==> src/rtl/word_align.sv <==
// word_align: frame-sync word aligner with HUNT/CHECK/LOCKED acquisition.
// Ports: pclk, rst (async low), q/cal in; dout, dout_vld, sof, locked, offset, recal out.
module word_align #(
  parameter logic [7:0] SYNC_WORD = 8'hA5,
  parameter int         FRAME_LEN = 16,
  parameter int         LOCK_N    = 3,
  parameter int         LOSS_N    = 4,
  parameter int         HUNT_TO   = 1024
) (
  input  logic       pclk,
  input  logic       rst,
  input  logic [7:0] q,
  input  logic       cal,
  output logic [7:0] dout,
  output logic       dout_vld,
  output logic       sof,
  output logic       locked,
  output logic [2:0] offset,
  output logic       recal
);

  localparam int FW = (FRAME_LEN > 1) ? $clog2(FRAME_LEN) : 1;
  localparam logic [FW-1:0] FLAST = FW'(FRAME_LEN - 1);
  localparam logic [15:0]   HLAST = 16'(HUNT_TO - 1);
  localparam logic [3:0]    LOCKV = 4'(LOCK_N);
  localparam logic [3:0]    LOSSV = 4'(LOSS_N);

  typedef enum logic [1:0] {
    IDLE,
    HUNT,
    CHECK,
    LOCKED
  } state_t;

  state_t        state_q, state_d;
  logic [7:0]    qr_q, qrr_q;
  logic [2:0]    offset_q, offset_d;
  logic [FW-1:0] fcnt_q, fcnt_d;
  logic [3:0]    hit_q, hit_d;
  logic [3:0]    miss_q, miss_d;
  logic [15:0]   hunt_q, hunt_d;
  logic [7:0]    dout_q, dout_d;
  logic          vld_q, vld_d;
  logic          sof_q, sof_d;
  logic          recal_q, recal_d;

  logic [15:0]   win;
  logic          any_hit;
  logic [2:0]    hit_k;
  logic          match;
  logic          expct;
  logic [2:0]    sel;

  // Older word sits in the low half, so bit index follows arrival time.
  assign win   = {qr_q, qrr_q};
  assign match = (win[offset_q +: 8] == SYNC_WORD);
  assign expct = (fcnt_q == FLAST);

  // Descending scan so the lowest matching offset wins.
  always_comb begin
    any_hit = 1'b0;
    hit_k   = 3'd0;
    for (int k = 7; k >= 0; k--) begin
      if (win[k +: 8] == SYNC_WORD) begin
        any_hit = 1'b1;
        hit_k   = 3'(k);
      end
    end
  end

  always_comb begin
    state_d  = state_q;
    offset_d = offset_q;
    fcnt_d   = fcnt_q;
    hit_d    = hit_q;
    miss_d   = miss_q;
    hunt_d   = hunt_q;
    sof_d    = 1'b0;
    recal_d  = 1'b0;
    sel      = offset_q;
    if (!cal) begin
      state_d = IDLE;
      fcnt_d  = '0;
      hit_d   = '0;
      miss_d  = '0;
      hunt_d  = '0;
    end else begin
      unique case (state_q)
        IDLE: begin
          state_d = HUNT;
          hunt_d  = '0;
        end
        HUNT: begin
          if (any_hit) begin
            // Hit beats a coinciding timeout.
            offset_d = hit_k;
            sel      = hit_k;
            fcnt_d   = '0;
            hit_d    = 4'd1;
            miss_d   = '0;
            hunt_d   = '0;
            if (LOCK_N == 1) begin
              state_d = LOCKED;
              sof_d   = 1'b1;
            end else begin
              state_d = CHECK;
            end
          end else if (hunt_q == HLAST) begin
            recal_d = 1'b1;
            hunt_d  = '0;
          end else begin
            hunt_d = hunt_q + 16'd1;
          end
        end
        CHECK: begin
          fcnt_d = expct ? '0 : fcnt_q + 1'b1;
          if (expct) begin
            if (match) begin
              hit_d = hit_q + 4'd1;
              if (hit_d == LOCKV) begin
                state_d = LOCKED;
                miss_d  = '0;
                sof_d   = 1'b1;
              end
            end else begin
              state_d = HUNT;
              hunt_d  = '0;
            end
          end
        end
        LOCKED: begin
          fcnt_d = expct ? '0 : fcnt_q + 1'b1;
          if (expct) begin
            if (match) begin
              miss_d = '0;
              sof_d  = 1'b1;
            end else begin
              miss_d = miss_q + 4'd1;
              if (miss_d == LOSSV) begin
                state_d = HUNT;
                miss_d  = '0;
                hunt_d  = '0;
              end
            end
          end
        end
        default: state_d = IDLE;
      endcase
    end
    dout_d = win[sel +: 8];
    vld_d  = (state_d == LOCKED);
  end

  always_ff @(posedge pclk or negedge rst) begin
    if (!rst) begin
      state_q  <= IDLE;
      qr_q     <= '0;
      qrr_q    <= '0;
      offset_q <= '0;
      fcnt_q   <= '0;
      hit_q    <= '0;
      miss_q   <= '0;
      hunt_q   <= '0;
      dout_q   <= '0;
      vld_q    <= 1'b0;
      sof_q    <= 1'b0;
      recal_q  <= 1'b0;
    end else begin
      state_q  <= state_d;
      qr_q     <= q;
      qrr_q    <= qr_q;
      offset_q <= offset_d;
      fcnt_q   <= fcnt_d;
      hit_q    <= hit_d;
      miss_q   <= miss_d;
      hunt_q   <= hunt_d;
      dout_q   <= dout_d;
      vld_q    <= vld_d;
      sof_q    <= sof_d;
      recal_q  <= recal_d;
    end
  end

  assign dout     = dout_q;
  assign dout_vld = vld_q;
  assign locked   = vld_q;
  assign sof      = sof_q;
  assign offset   = offset_q;
  assign recal    = recal_q;

endmodule

==> config.mk <==
export PLATFORM = ihp-sg13g2
export DESIGN_NAME = word_align
export DESIGN_NICKNAME = d
export VERILOG_FILES = /design/src/rtl/word_align.sv
export SDC_FILE = /design/constraint.sdc
export NUM_CORES = 1
export LEC_CHECK = 0
export BUFFER_PORTS_ARGS = -buffer_cell sg13g2_buf_2
export CORE_UTILIZATION = 50
export CTS_BUF_LIST = sg13g2_buf_16
export CTS_CLUSTER_SIZE = 7
export DETAILED_ROUTE_END_ITERATION = 7
export PLACE_DENSITY = 0.67
export SYNTH_ARGS = -nofsm -noshare
export SYNTH_HDL_FRONTEND = slang
export SYNTH_SLANG_ARGS = --single-unit
==> constraint.sdc <==
create_clock -name pclk -period 2.2 [get_ports pclk]
set_clock_uncertainty 0.15 [all_clocks]
set_input_delay 0.11 -clock pclk [delete_from_list [all_inputs] [get_ports pclk]]
set_output_delay 0.11 -clock pclk [all_outputs]
set_load 0.02 [all_outputs]
Word-level counts from Yosys, hierarchy flattened:

Index checks and enable logic that the tools add are counted.

* register bits after elaboration: 60
* input bits: 11
* output and inout port bits: 15

* $add $sub $neg: 4
* equality and inequality tests: 28
* shift-type cells: 2
* muxes and demuxes: 65
* reduce and logical (&&, ||, !) cells: 6

Operators with widths (count)
* 16-bit 2-to-1 mux: 8
* 8-bit == test, second input constant: 9
* 16-bit case mux with 4 select lines: 1
* 4-bit 2-to-1 mux: 14
* 3-bit 2-to-1 mux: 11
* 16-bit by 4-bit variable part select with 8-bit output: 2
* 3-bit inequality test, second input constant: 8
* 1-bit 2-to-1 mux: 18
* 16-bit by 1-bit adder with 16-bit output, second input constant: 1
* 16-bit by 10-bit == test with 1-bit output, second input constant: 1
* 2-bit 2-to-1 mux: 8
* 4-bit case mux with 2 select lines: 2
* 4-bit by 1-bit adder with 4-bit output, second input constant: 3
* 4-bit case mux with 3 select lines: 1
* 2-bit case mux with 4 select lines: 1
* 2-bit == test, second input constant: 3
* 6-bit AND reduction: 1
* 5-bit AND reduction: 1
* 4-bit by 2-bit == test with 1-bit output, second input constant: 1
* 4-bit by 3-bit == test with 1-bit output, second input constant: 1
* 4-bit == test, second input constant: 1
* 4-bit by 1-bit inequality test with 1-bit output, second input constant: 1
* 4-bit AND reduction: 1
* 3-bit by 1-bit inequality test with 1-bit output, second input constant: 1
* 6 further kinds: 6

Logic depth before layout (Yosys ltp):

Gate-level depths: netlist of run 1.

* word-level depth: 13
* gate-level depth with buffers: 11
* gate-level depth less buffers: 8

Least setup slack after synthesis of run 1:

No wires, ideal clock.

* kind: reg2reg
* from: register qrr_q[7]
* to: register dout_q[5], in the netlist dout[5]
* data arrival time: 1543 ps
* required time: 1927 ps
* setup slack: 384 ps
* stages on the path, launching flop included: 12
* path buffers: 3
* period minus slack after synthesis: 1816 ps
* cell sequence: dfrbpq_1 > inv_4 > nor4_2 > o21ai_1 > and4_1 > buf_4 > a221oi_1 > buf_4 > buf_16 > mux2_2 > mux2_1 > mux2_2

* cells in the longest elaborated chain, start to end: 13
* elaborated cells on any way between the ends: 28
* those cells by class: 8 x eq/ne; 1 x shift; 19 x mux

Ends and longest elaborated chain
* start, declared: RTL line 36 `logic [7:0] qr_q, qrr_q;`
* start signal, assigned: RTL line 171 `qrr_q <= qr_q;`
* 8-bit == test: RTL line 64 `if (win[k +: 8] == SYNC_WORD) begin`
* 3-bit 2-to-1 mux or 1-bit 2-to-1 mux (tied branches) (8 in a row): RTL line 64
* 3-bit 2-to-1 mux: RTL line 94 `if (any_hit) begin`
* 3-bit 2-to-1 mux
* 3-bit 2-to-1 mux: RTL line 81 `if (!cal) begin`
* 16-bit by 4-bit variable part select with 8-bit output (*): RTL line 150 `dout_d = win[sel +: 8];`
* named net dout_d[5]: RTL line 42 `logic [7:0] dout_q, dout_d;`
* end signal, assigned: RTL line 177 `dout_q <= dout_d;`
* end, declared: RTL line 42

Mark *: on every way through the listed nets, which the timed path passes. The rest lies on a longest branch.
A chain may end at the register's enable or synchronous reset.

Final worst setup path of run 1:

* from: register qrr_q[5]
* to: register dout_q[3], in the netlist dout[3]

* cells in the longest elaborated chain, start to end: 11
* elaborated cells on any way between the ends: 22
* those cells by class: 6 x eq/ne; 1 x shift; 15 x mux

Ends and longest elaborated chain (RTL line)
* 8-bit == test: 64
* 3-bit 2-to-1 mux or 1-bit 2-to-1 mux (tied branches) (6 in a row): 64
* 3-bit 2-to-1 mux: 94
* 3-bit 2-to-1 mux
* 3-bit 2-to-1 mux: 81
* 16-bit by 4-bit variable part select with 8-bit output (*): 150
* named net dout_d[3]: 42

Marks and branches as above.

==> flow_summary.json, run 1 <==
{
  "h-tree-depth": 4,
  "synth_most_common_cell": "dfrbpq_1",
  "rsz0062_at_grt": "no",
  "synth_common_cells": "dfrbpq_1 (60), o21ai_1 (47), nor2_1 (32)",
  "netSwitchingFraction_pct": 15.8,
  "wl_per_cell_um": 22.2,
  "tightest_slew_ns": 0.378,
  "hold_path.class": "reg -> reg",
  "wl_metal3_um": 3860,
  "drc": 0,
  "insertedDiodeCount": 0,
  "totalWireLength_um": 8740,
  "vias": 2471,
  "antenna_left": 0,
  "crit_fanout": 8,
  "cpPeakStageDelay_ns": 0.30,
  "violations": "fanout limit",
  "grt_pass1_wl_um": 14800,
  "drv_fanout": 1,
  "status": "complete, but fails checks",
  "dr.pass1.iters": 4,
  "fin_tns_setup_ns": 0,
  "fin_crit_ns": 2.03,
  "cp_top_family": "compound AO/OA/AOI/OAI gates",
  "numPortBuffers": 25,
  "slew_violations": 0,
  "hold_viol_final": 0,
  "die_x_um": 143,
  "yosys.cell_types.count": 34,
  "worstReg2RegEnd": "dout[3]",
  "power_mw": 3.27,
  "reg2reg_from": "qrr_q[5]",
  "leakagePower_nw": 329,
  "worstSetupEndpointType": "register",
  "row_count": 28,
  "dieArea_um2": 20300,
  "gp_congestion": 0.466,
  "ys_warn_count": 1,
  "initial_core_util_pct": 51.1,
  "slew_headroom_pct": 84.9,
  "cts_max_path_buffers": 2,
  "comb_power_share_pct": 6.4,
  "grt_max_degree": 17,
  "grt_overflow": 0,
  "synth_area_leader_cell": "dfrbpq_1",
  "ir_drop_v": 0.00353,
  "pwr-share-clk_pct": 46.0,
  "clock_latency_ns": 0.21,
  "whs_ns": 0.0404,
  "crit_type": "reg -> reg",
  "power_frac_seq_pct": 47.6,
  "dp.cells": 362,
  "antenna_found_initial": 0,
  "wl_metal4_um": 198,
  "critical_path.startpoint_type": "register",
  "syn_avg_cell_area_um2": 17.7,
  "critPathBufInv": 2,
  "power.internal_mw": 2.76,
  "whs_path_depth": 0,
  "power_density_nw_per_um2": 469,
  "hp-start": "qr_q[7]",
  "vias_per_cell": 6.29,
  "cts_buffers": 17,
  "topRoutingLayerUsed": "Metal4",
  "synthDominantCellAreaShare_pct": 50.8,
  "wl_metal2_um": 4680,
  "crit_required_ns": 2.14,
  "r2r_slack_ns": 0.17,
  "path_cells": "inv_2 > nor4_2 > o21ai_1 > and4_1 > a221oi_1 > buf_8 > mux2_2 > mux2_2 > mux2_1",
  "synthCells": 327,
  "cts_tree": "built",
  "root_buffer": "buf_16",
  "max-cap-violations": 0,
  "nets": 402,
  "setup_violations": 0,
  "fin_crit_sh_pct": 92.4,
  "netlist_area_um2": 5780,
  "syn_to_final_growth_pct": 20.8,
  "cts.sinks": 60,
  "core_um2": 11300,
  "min_to": "qrr_q[7]",
  "slowest_stage": "a221oi_1",
  "drtIter0Drc": 256,
  "clk_pin_slew_ns": 0.02,
  "ys_seq_area_share_pct": 50.8,
  "hpwl_um": 6520,
  "synthTopCellsByArea": "dfrbpq_1 (51%), o21ai_1 (7.4%), mux2_1 (4.7%), mux2_2 (4.1%), nor2_1 (4.0%)",
  "arrival_ns": 1.98,
  "ys.flop_type": "dfrbpq_1",
  "ys_seq_elements": 60,
  "first_global_vias": 2582,
  "rr_worst_depth": 9,
  "drive_gt1_share_pct": 15.8,
  "clock.fmax_mhz": 492,
  "io_pins": 26,
  "grtUsageTotal_pct": 6.43,
  "syn-num-nets": 338,
  "n_tap_cell": 0,
  "worst_path_most_repeated_cell": "mux2_2",
  "stdcell_count": 393,
  "p_switching_uw": 517,
  "die_h_um": 143,
  "worstSetupStartpoint": "qrr_q[5]"
}
sequential cells by signal (all words and copies together) (netlist names), 2 cells and up:
signal and count:
fcnt_q 4, qrr_q 8, qr_q 8, miss_q 4, dout 8, state_q 2
offset 3, hunt_q 16, hit_q 4
power groups by stage:
stage | clock network (mW) | logic, mW | registers [mW]
after floorplan | 0 | 0.119 | 1.58
after global routing | 1.57 | 0.230 | 1.57
after global placement | 0 | 0.200 | 1.57
after detailed placement | 0 | 0.202 | 1.57
final | 1.51 | 0.210 | 1.56
after CTS | 1.53 | 0.213 | 1.56
kinds of logic (layout without fill, tap and decap cells):
group           Yosys count  in the layout  share of synthesized area (%)
buf+inv                  25             91                           4.14
xor+xnor                  6              6                           1.51
compound gates           71             71                           12.1
mux                      29             29                           10.2
simple gates            136            136                           21.2
flops                    60             60                           50.8
final cells by class:
type                            count  area [µm²]
Clock buffer                       17         771
Timing Repair Buffer               58         577
Sequential cell                    60        2940
Clock inverter                      4        21.8
Fill cell                         543        4340
Inverter                           12        72.6
Multi-Input combinational cell    242        2610
worst max-delay path by stage:
stage	endpoint	slack, ns	cells past startpoint
final	dout[3]	0.17	9
after global routing	dout[3]	0.01	9
after CTS	dout[3]	0.14	9
after detailed placement	dout[3]	0.16	9
after global placement	dout[5]	0.17	9
after floorplan	dout[5]	0.38	11
cells in the final DEF (no fill, tap or decap), types with 9 or more instances in the layout:
master,n
a21oi_1,10
mux2_2,12
inv_1,14
nor2b_1,9
buf_2,27
nor2_1,32
nand2_1,22
buf_16,17
buf_1,20
o21ai_1,47
nand3_1,10
nand2b_1,19
mux2_1,15
dfrbpq_1,60
dlygate4sd3_1,10
and2_1,12
stage by stage:
step           setup slack, ns  utilization (%)  area [µm²]
3_3_place_gp             0.172             53.2        6030
6_report                 0.168             61.7        6990
3_5_place_dp             0.156             53.2        6030
2_1_floorplan            0.384                -        5780
4_1_cts                  0.143             61.7        6990
5_1_grt                0.00980             61.7        6990
per-layer routing:
metal,global-route usage [%],vias to the layer above
Metal5,0,-
Metal2,16.0,1094
Metal4,0.0461,0
Metal3,10.3,51
Metal1,-,1326
timing repair:
item | 4_1_cts | 5_1_grt
hold buffers | 10 | 0
gates resized for setup | 0 | 1
setup buffers | 0 | 0
setup endpoints to repair | 0 | 5
endpoints found under the hold margin | 14 | 0
Power figures use the tool's default switching activity.
==> run 2: changes to the inputs <==
==> constraint.sdc (replaced) <==
create_clock -name pclk -period 2.1 [get_ports pclk]
set_clock_uncertainty 0.15 [all_clocks]
set_input_delay 0.105 -clock pclk [delete_from_list [all_inputs] [get_ports pclk]]
set_output_delay 0.105 -clock pclk [all_outputs]
set_load 0.02 [all_outputs]
==> flow_summary.json, run 2 (synthesis gave the netlist of run 1 again) <==
{
  "vias": 2515,
  "p_switching_uw": 554,
  "grt_overflow": 0,
  "clock.fmax_mhz": 496,
  "clock_latency_ns": 0.22,
  "antenna_left": 0,
  "largest_reg_flops": 16,
  "crit_required_ns": 2.04,
  "syn_to_final_growth_pct": 21.2,
  "place_ws_ns": 0.0759,
  "ir_drop_v": 0.00539,
  "root_buffer": "buf_16",
  "first_global_vias": 2557,
  "rsz0062_at_grt": "yes",
  "arrival_ns": 1.96,
  "grtUsageTotal_pct": 6.58,
  "cts_max_path_buffers": 2,
  "rr_worst_depth": 10,
  "regMostFlops": "hunt_q",
  "gp_congestion": 0.473,
  "dr.pass1.iters": 4,
  "cts_buffers": 17,
  "tightest_slew_ns": 0.380,
  "die_x_um": 143,
  "wl_per_cell_um": 23.0,
  "row_count": 28,
  "power_density_nw_per_um2": 491,
  "drive_gt1_share_pct": 16.3,
  "violations": "fanout limit",
  "path_depth": 10,
  "drtIter0Drc": 137,
  "setup_slack_ns": 0.0851,
  "stdcell_count": 393,
  "antenna_found_initial": 0,
  "insertedDiodeCount": 0,
  "grt_pass1_wl_um": 14900,
  "fin_crit_ns": 2.01,
  "leakagePower_nw": 321,
  "slew_headroom_pct": 84.8,
  "pwr-share-clk_pct": 46.1,
  "h-tree-depth": 4,
  "critical_path.startpoint_type": "register",
  "nets": 402,
  "worstSetupStartpoint": "qrr_q[5]",
  "critPathBufInv": 3,
  "slowest_stage": "dfrbpq_1",
  "dieArea_um2": 20300,
  "r2r_slack_ns": 0.09,
  "netSwitchingFraction_pct": 16.1,
  "hpwl_um": 6590,
  "initial_core_util_pct": 51.1,
  "worst_path_most_repeated_cell": "mux2_2",
  "grt_max_degree": 17,
  "cts_tree": "built",
  "fin_crit_sh_pct": 95.9,
  "cpPeakStageDelay_ns": 0.22,
  "drc": 0,
  "layout_common_cells": "dfrbpq_1 (60), o21ai_1 (47), nor2_1 (32)",
  "hold_path.class": "reg -> reg",
  "power_frac_seq_pct": 47.5,
  "status": "complete, but fails checks",
  "crit_fanout": 6,
  "totalWireLength_um": 9050,
  "hold_viol_final": 0,
  "dp.cells": 361,
  "cts.sinks": 60,
  "crit_end": "dout[4]",
  "fillers": 569,
  "vias_per_cell": 6.40,
  "clk_pin_slew_ns": 0.02,
  "n_tap_cell": 0,
  "setup_violations": 0,
  "hp-start": "qr_q[7]",
  "worstSetupEndpointType": "register",
  "io_pins": 26,
  "max-cap-violations": 0,
  "drv_fanout": 1,
  "reg2reg_from": "qrr_q[5]",
  "comb_power_share_pct": 6.4,
  "power.internal_mw": 2.89,
  "worstReg2RegEnd": "dout[4]",
  "core_um2": 11300,
  "cp_top_family": "multiplexers",
  "numPortBuffers": 25,
  "crit_type": "reg -> reg",
  "whs_path_depth": 0,
  "die_h_um": 143,
  "final_common_cell": "dfrbpq_1",
  "slew_violations": 0,
  "path_cells": "inv_2 > nor4_2 > o21ai_1 > and4_1 > a221oi_1 > buf_2 > buf_1 > mux2_2 > mux2_2 > mux2_1"
}
run 2: changes by cell type in the layout (fill, tap and decap cells not counted):
cell    previous run  this run
buf_2             27        26
nor4_1             5         3
buf_1             20        21
nor4_2             2         4
and2_1            12        11
and2_2             0         1
run 2: worst min path at each step:
stage	endpoint
2_1_floorplan	qr_q[0]
3_3_place_gp	qrr_q[7]
3_5_place_dp	qrr_q[7]
4_1_cts	qrr_q[7]
5_1_grt	qrr_q[7]
6_report	qrr_q[7]
run 2: power groups by stage:
stage	Combinational [mW]	Sequential, mW	Clock, mW
floorplan	0.124	1.66	0
global route	0.243	1.64	1.66
global placement	0.209	1.64	0
CTS	0.224	1.63	1.61
finish	0.222	1.63	1.59
detailed placement	0.212	1.64	0
run 2: through the flow:
stage | hold slack, ns | power [mW] | utilization (%) | area [µm²] | TNS (ns)
6_report | 0.0433 | 3.44 | 61.9 | 7010 | 0
5_1_grt | 0.0493 | 3.54 | 61.9 | 7010 | -0.0362
4_1_cts | 0.0451 | 3.47 | 61.6 | 6980 | 0
3_5_place_dp | 0.0384 | 1.86 | 53.1 | 6020 | 0
3_3_place_gp | 0.0359 | 1.85 | 53.1 | 6020 | 0
2_1_floorplan | -0.0128 | 1.78 | - | 5780 | 0
run 2: worst register-to-register path, delay by kind of cell, from the launching register on:
family | cells | stage delay, ns
multiplexers | 3 | 0.46
AO/OA/AOI/OAI | 2 | 0.34
buffers and inverters | 3 | 0.32
AND/OR/NAND/NOR | 2 | 0.40
flip-flops | 1 | 0.22
run 2: layout make-up:
cell class | instances | area, µm² | share of cell area, %
Clock buffer | 17 | 771 | 11.0
Clock inverter | 4 | 21.8 | 0.311
Inverter | 12 | 72.6 | 1.04
Multi-Input combinational cell | 242 | 2630 | 37.5
Sequential cell | 60 | 2940 | 41.9
Timing Repair Buffer | 58 | 575 | 8.21
run 2: timing repair:
item / in CTS / in global routing
hold buffers: 10 / 0
setup buffers: 0 / 1
setup endpoints to repair: 0 / 16
gates resized for setup: 0 / 3
hold endpoints to repair: 15 / 0
run 2: metal layers:
layer | vias up | GRT usage, % | wire length, µm
Metal1 | 1328 | - | -
Metal2 | 1149 | 16.3 | 4780
Metal3 | 34 | 10.6 | 4130
Metal4 | 4 | 0 | 141
Metal5 | - | 0 | 5
==> run 3: changes to the inputs <==
--- a/config.mk
+++ b/config.mk
@@ -10,7 +10,7 @@
 export CTS_BUF_LIST = sg13g2_buf_16
 export CTS_CLUSTER_SIZE = 7
 export DETAILED_ROUTE_END_ITERATION = 7
-export PLACE_DENSITY = 0.67
+export PLACE_DENSITY = 0.76
 export SYNTH_ARGS = -nofsm -noshare
 export SYNTH_HDL_FRONTEND = slang
 export SYNTH_SLANG_ARGS = --single-unit
==> constraint.sdc (replaced) <==
create_clock -name pclk -period 2 [get_ports pclk]
set_clock_uncertainty 0.15 [all_clocks]
set_input_delay 0.1 -clock pclk [delete_from_list [all_inputs] [get_ports pclk]]
set_output_delay 0.1 -clock pclk [all_outputs]
set_load 0.02 [all_outputs]
==> flow_summary.json, run 3 (synthesis gave the netlist of run 1 again) <==
{
  "drtIter0Drc": 294,
  "gr-usage-metal3_pct": 9.66,
  "regArea_um2": 2940,
  "netSwitchingFraction_pct": 15.9,
  "row_count": 28,
  "critPathBufInv": 2,
  "grtUsagemetal4_pct": 0.184,
  "antenna_left": 0,
  "multi_input_area_um2": 2650,
  "rr_worst_depth": 10,
  "pwr-share-clk_pct": 45.9,
  "gr-usage-metal2_pct": 18.8,
  "drv_fanout": 1,
  "vias_per_cell": 6.41,
  "path_depth": 10,
  "crit_fanout": 8,
  "regMostFlops": "hunt_q",
  "crit_required_ns": 1.95,
  "nets": 413,
  "cts_buffers": 17,
  "cts_max_path_buffers": 2,
  "vias": 2588,
  "path_cells": "nand2b_1 > or2_1 > a21o_1 > and4_1 > a221oi_1 > buf_4 > buf_8 > mux2_2 > mux2_1 > mux2_2",
  "arrival_ns": 1.87,
  "first_global_vias": 2593,
  "power_density_nw_per_um2": 507,
  "cts.sinks": 60,
  "worstReg2RegEnd": "dout[5]",
  "crit_end": "dout[5]",
  "cts_tree": "built",
  "gp_congestion": 0.465,
  "slowest_stage": "dfrbpq_1",
  "worstSetupEndpointType": "register",
  "die_x_um": 143,
  "initial_core_util_pct": 51.1,
  "syn_to_final_growth_pct": 23.1,
  "cpPeakStageDelay_ns": 0.23,
  "slew_violations": 0,
  "critical_path.startpoint_type": "register",
  "status": "complete, but fails checks",
  "reg2reg_from": "qr_q[2]",
  "io_pins": 26,
  "antenna_found_initial": 0,
  "top_usage_layer": "Metal2",
  "clock_latency_ns": 0.22,
  "grt_max_degree": 17,
  "die_h_um": 143,
  "leakagePower_nw": 321,
  "hpwl_um": 6590,
  "worst_path_most_repeated_cell": "mux2_2",
  "violations": "fanout limit",
  "clk_pin_slew_ns": 0.02,
  "whs_ns": 0.0455,
  "totalWireLength_um": 9260,
  "hold_viol_final": 0,
  "comb_power_share_pct": 6.6,
  "dp.cells": 364,
  "grt_pass1_wl_um": 15700,
  "ir_drop_v": 0.00642,
  "final_common_cell": "dfrbpq_1",
  "fillers": 546,
  "max-cap-violations": 0,
  "worstSetupStartpoint": "qr_q[2]",
  "core_um2": 11300,
  "insertedDiodeCount": 0,
  "h-tree-depth": 4,
  "wl_per_cell_um": 22.9,
  "power_mw": 3.61,
  "n_tap_cell": 0,
  "fin_crit_sh_pct": 96.1,
  "cp_top_family": "multiplexers",
  "clock.fmax_mhz": 520,
  "hold_path.class": "reg -> reg",
  "slew_headroom_pct": 86.8,
  "largest_reg_flops": 16,
  "fin_crit_ns": 1.92,
  "setup_violations": 0,
  "tightest_slew_ns": 0.332,
  "drive_gt1_share_pct": 18.1,
  "r2r_slack_ns": 0.08,
  "power_frac_seq_pct": 47.5,
  "drc": 0,
  "power.internal_mw": 3.04,
  "stdcell_count": 404,
  "grtUsageTotal_pct": 6.89,
  "root_buffer": "buf_16",
  "layout_common_cells": "dfrbpq_1 (57), o21ai_1 (47), nor2_1 (32)",
  "p_switching_uw": 575,
  "dieArea_um2": 20300,
  "numPortBuffers": 25,
  "dr.pass1.iters": 4,
  "crit_type": "reg -> reg",
  "grt_overflow": 0
}
## run 3: timing repair
action | CTS | global route
hold buffers | 10 | 0
endpoints found under the setup margin | 3 | 23
setup buffers | 1 | 8
hold endpoints to repair | 14 | 0
cloned | 0 | 0
pin swaps | 1 | 5
resized for setup | 0 | 10
## run 3: cell type report
cell class | count | area share (%)
multi-input combinational | 242 | 37.1
timing repair buffer | 69 | 9.35
clock inverter | 4 | 0.306
clock buffer | 17 | 10.8
sequential | 60 | 41.4
inverter | 12 | 1.02
## run 3: worst min path at each step
stage / startpoint / to / slack, ns / cells past startpoint
final: qr_q[7] / qrr_q[7] / 0.05 / 0
after global routing: qr_q[7] / qrr_q[7] / 0.06 / 0
after CTS: qr_q[7] / qrr_q[7] / 0.05 / 0
after detailed placement: qr_q[7] / qrr_q[7] / 0.04 / 0
after global placement: qr_q[7] / qrr_q[7] / 0.03 / 0
after floorplan: q[0] / qr_q[0] / -0.02 / 0
## run 3: layer usage
metal	vias to the layer above	wire length, µm
Metal1	1353	-
Metal2	1162	5130
Metal3	73	3730
Metal4	0	391
Metal5	-	0
## run 3: stage by stage
step,utilization (%),worst slack [ns],area (µm²),TNS [ns]
2_1_floorplan,-,0.184,5780,0
3_3_place_gp,53.4,0.0674,6050,0
3_5_place_dp,53.4,-0.00223,6050,-0.00399
4_1_cts,61.9,0.00192,7020,0
5_1_grt,62.9,-0.0197,7120,-0.0524
6_report,62.9,0.0776,7120,0
## run 3: power groups by stage
| stage | logic, mW | registers (mW) | clock network [mW] |
|---|---|---|---|
| 2_1_floorplan | 0.130 | 1.74 | 0 |
| 3_3_place_gp | 0.220 | 1.73 | 0 |
| 3_5_place_dp | 0.223 | 1.73 | 0 |
| 4_1_cts | 0.237 | 1.72 | 1.68 |
| 5_1_grt | 0.261 | 1.72 | 1.74 |
| 6_report | 0.237 | 1.72 | 1.66 |
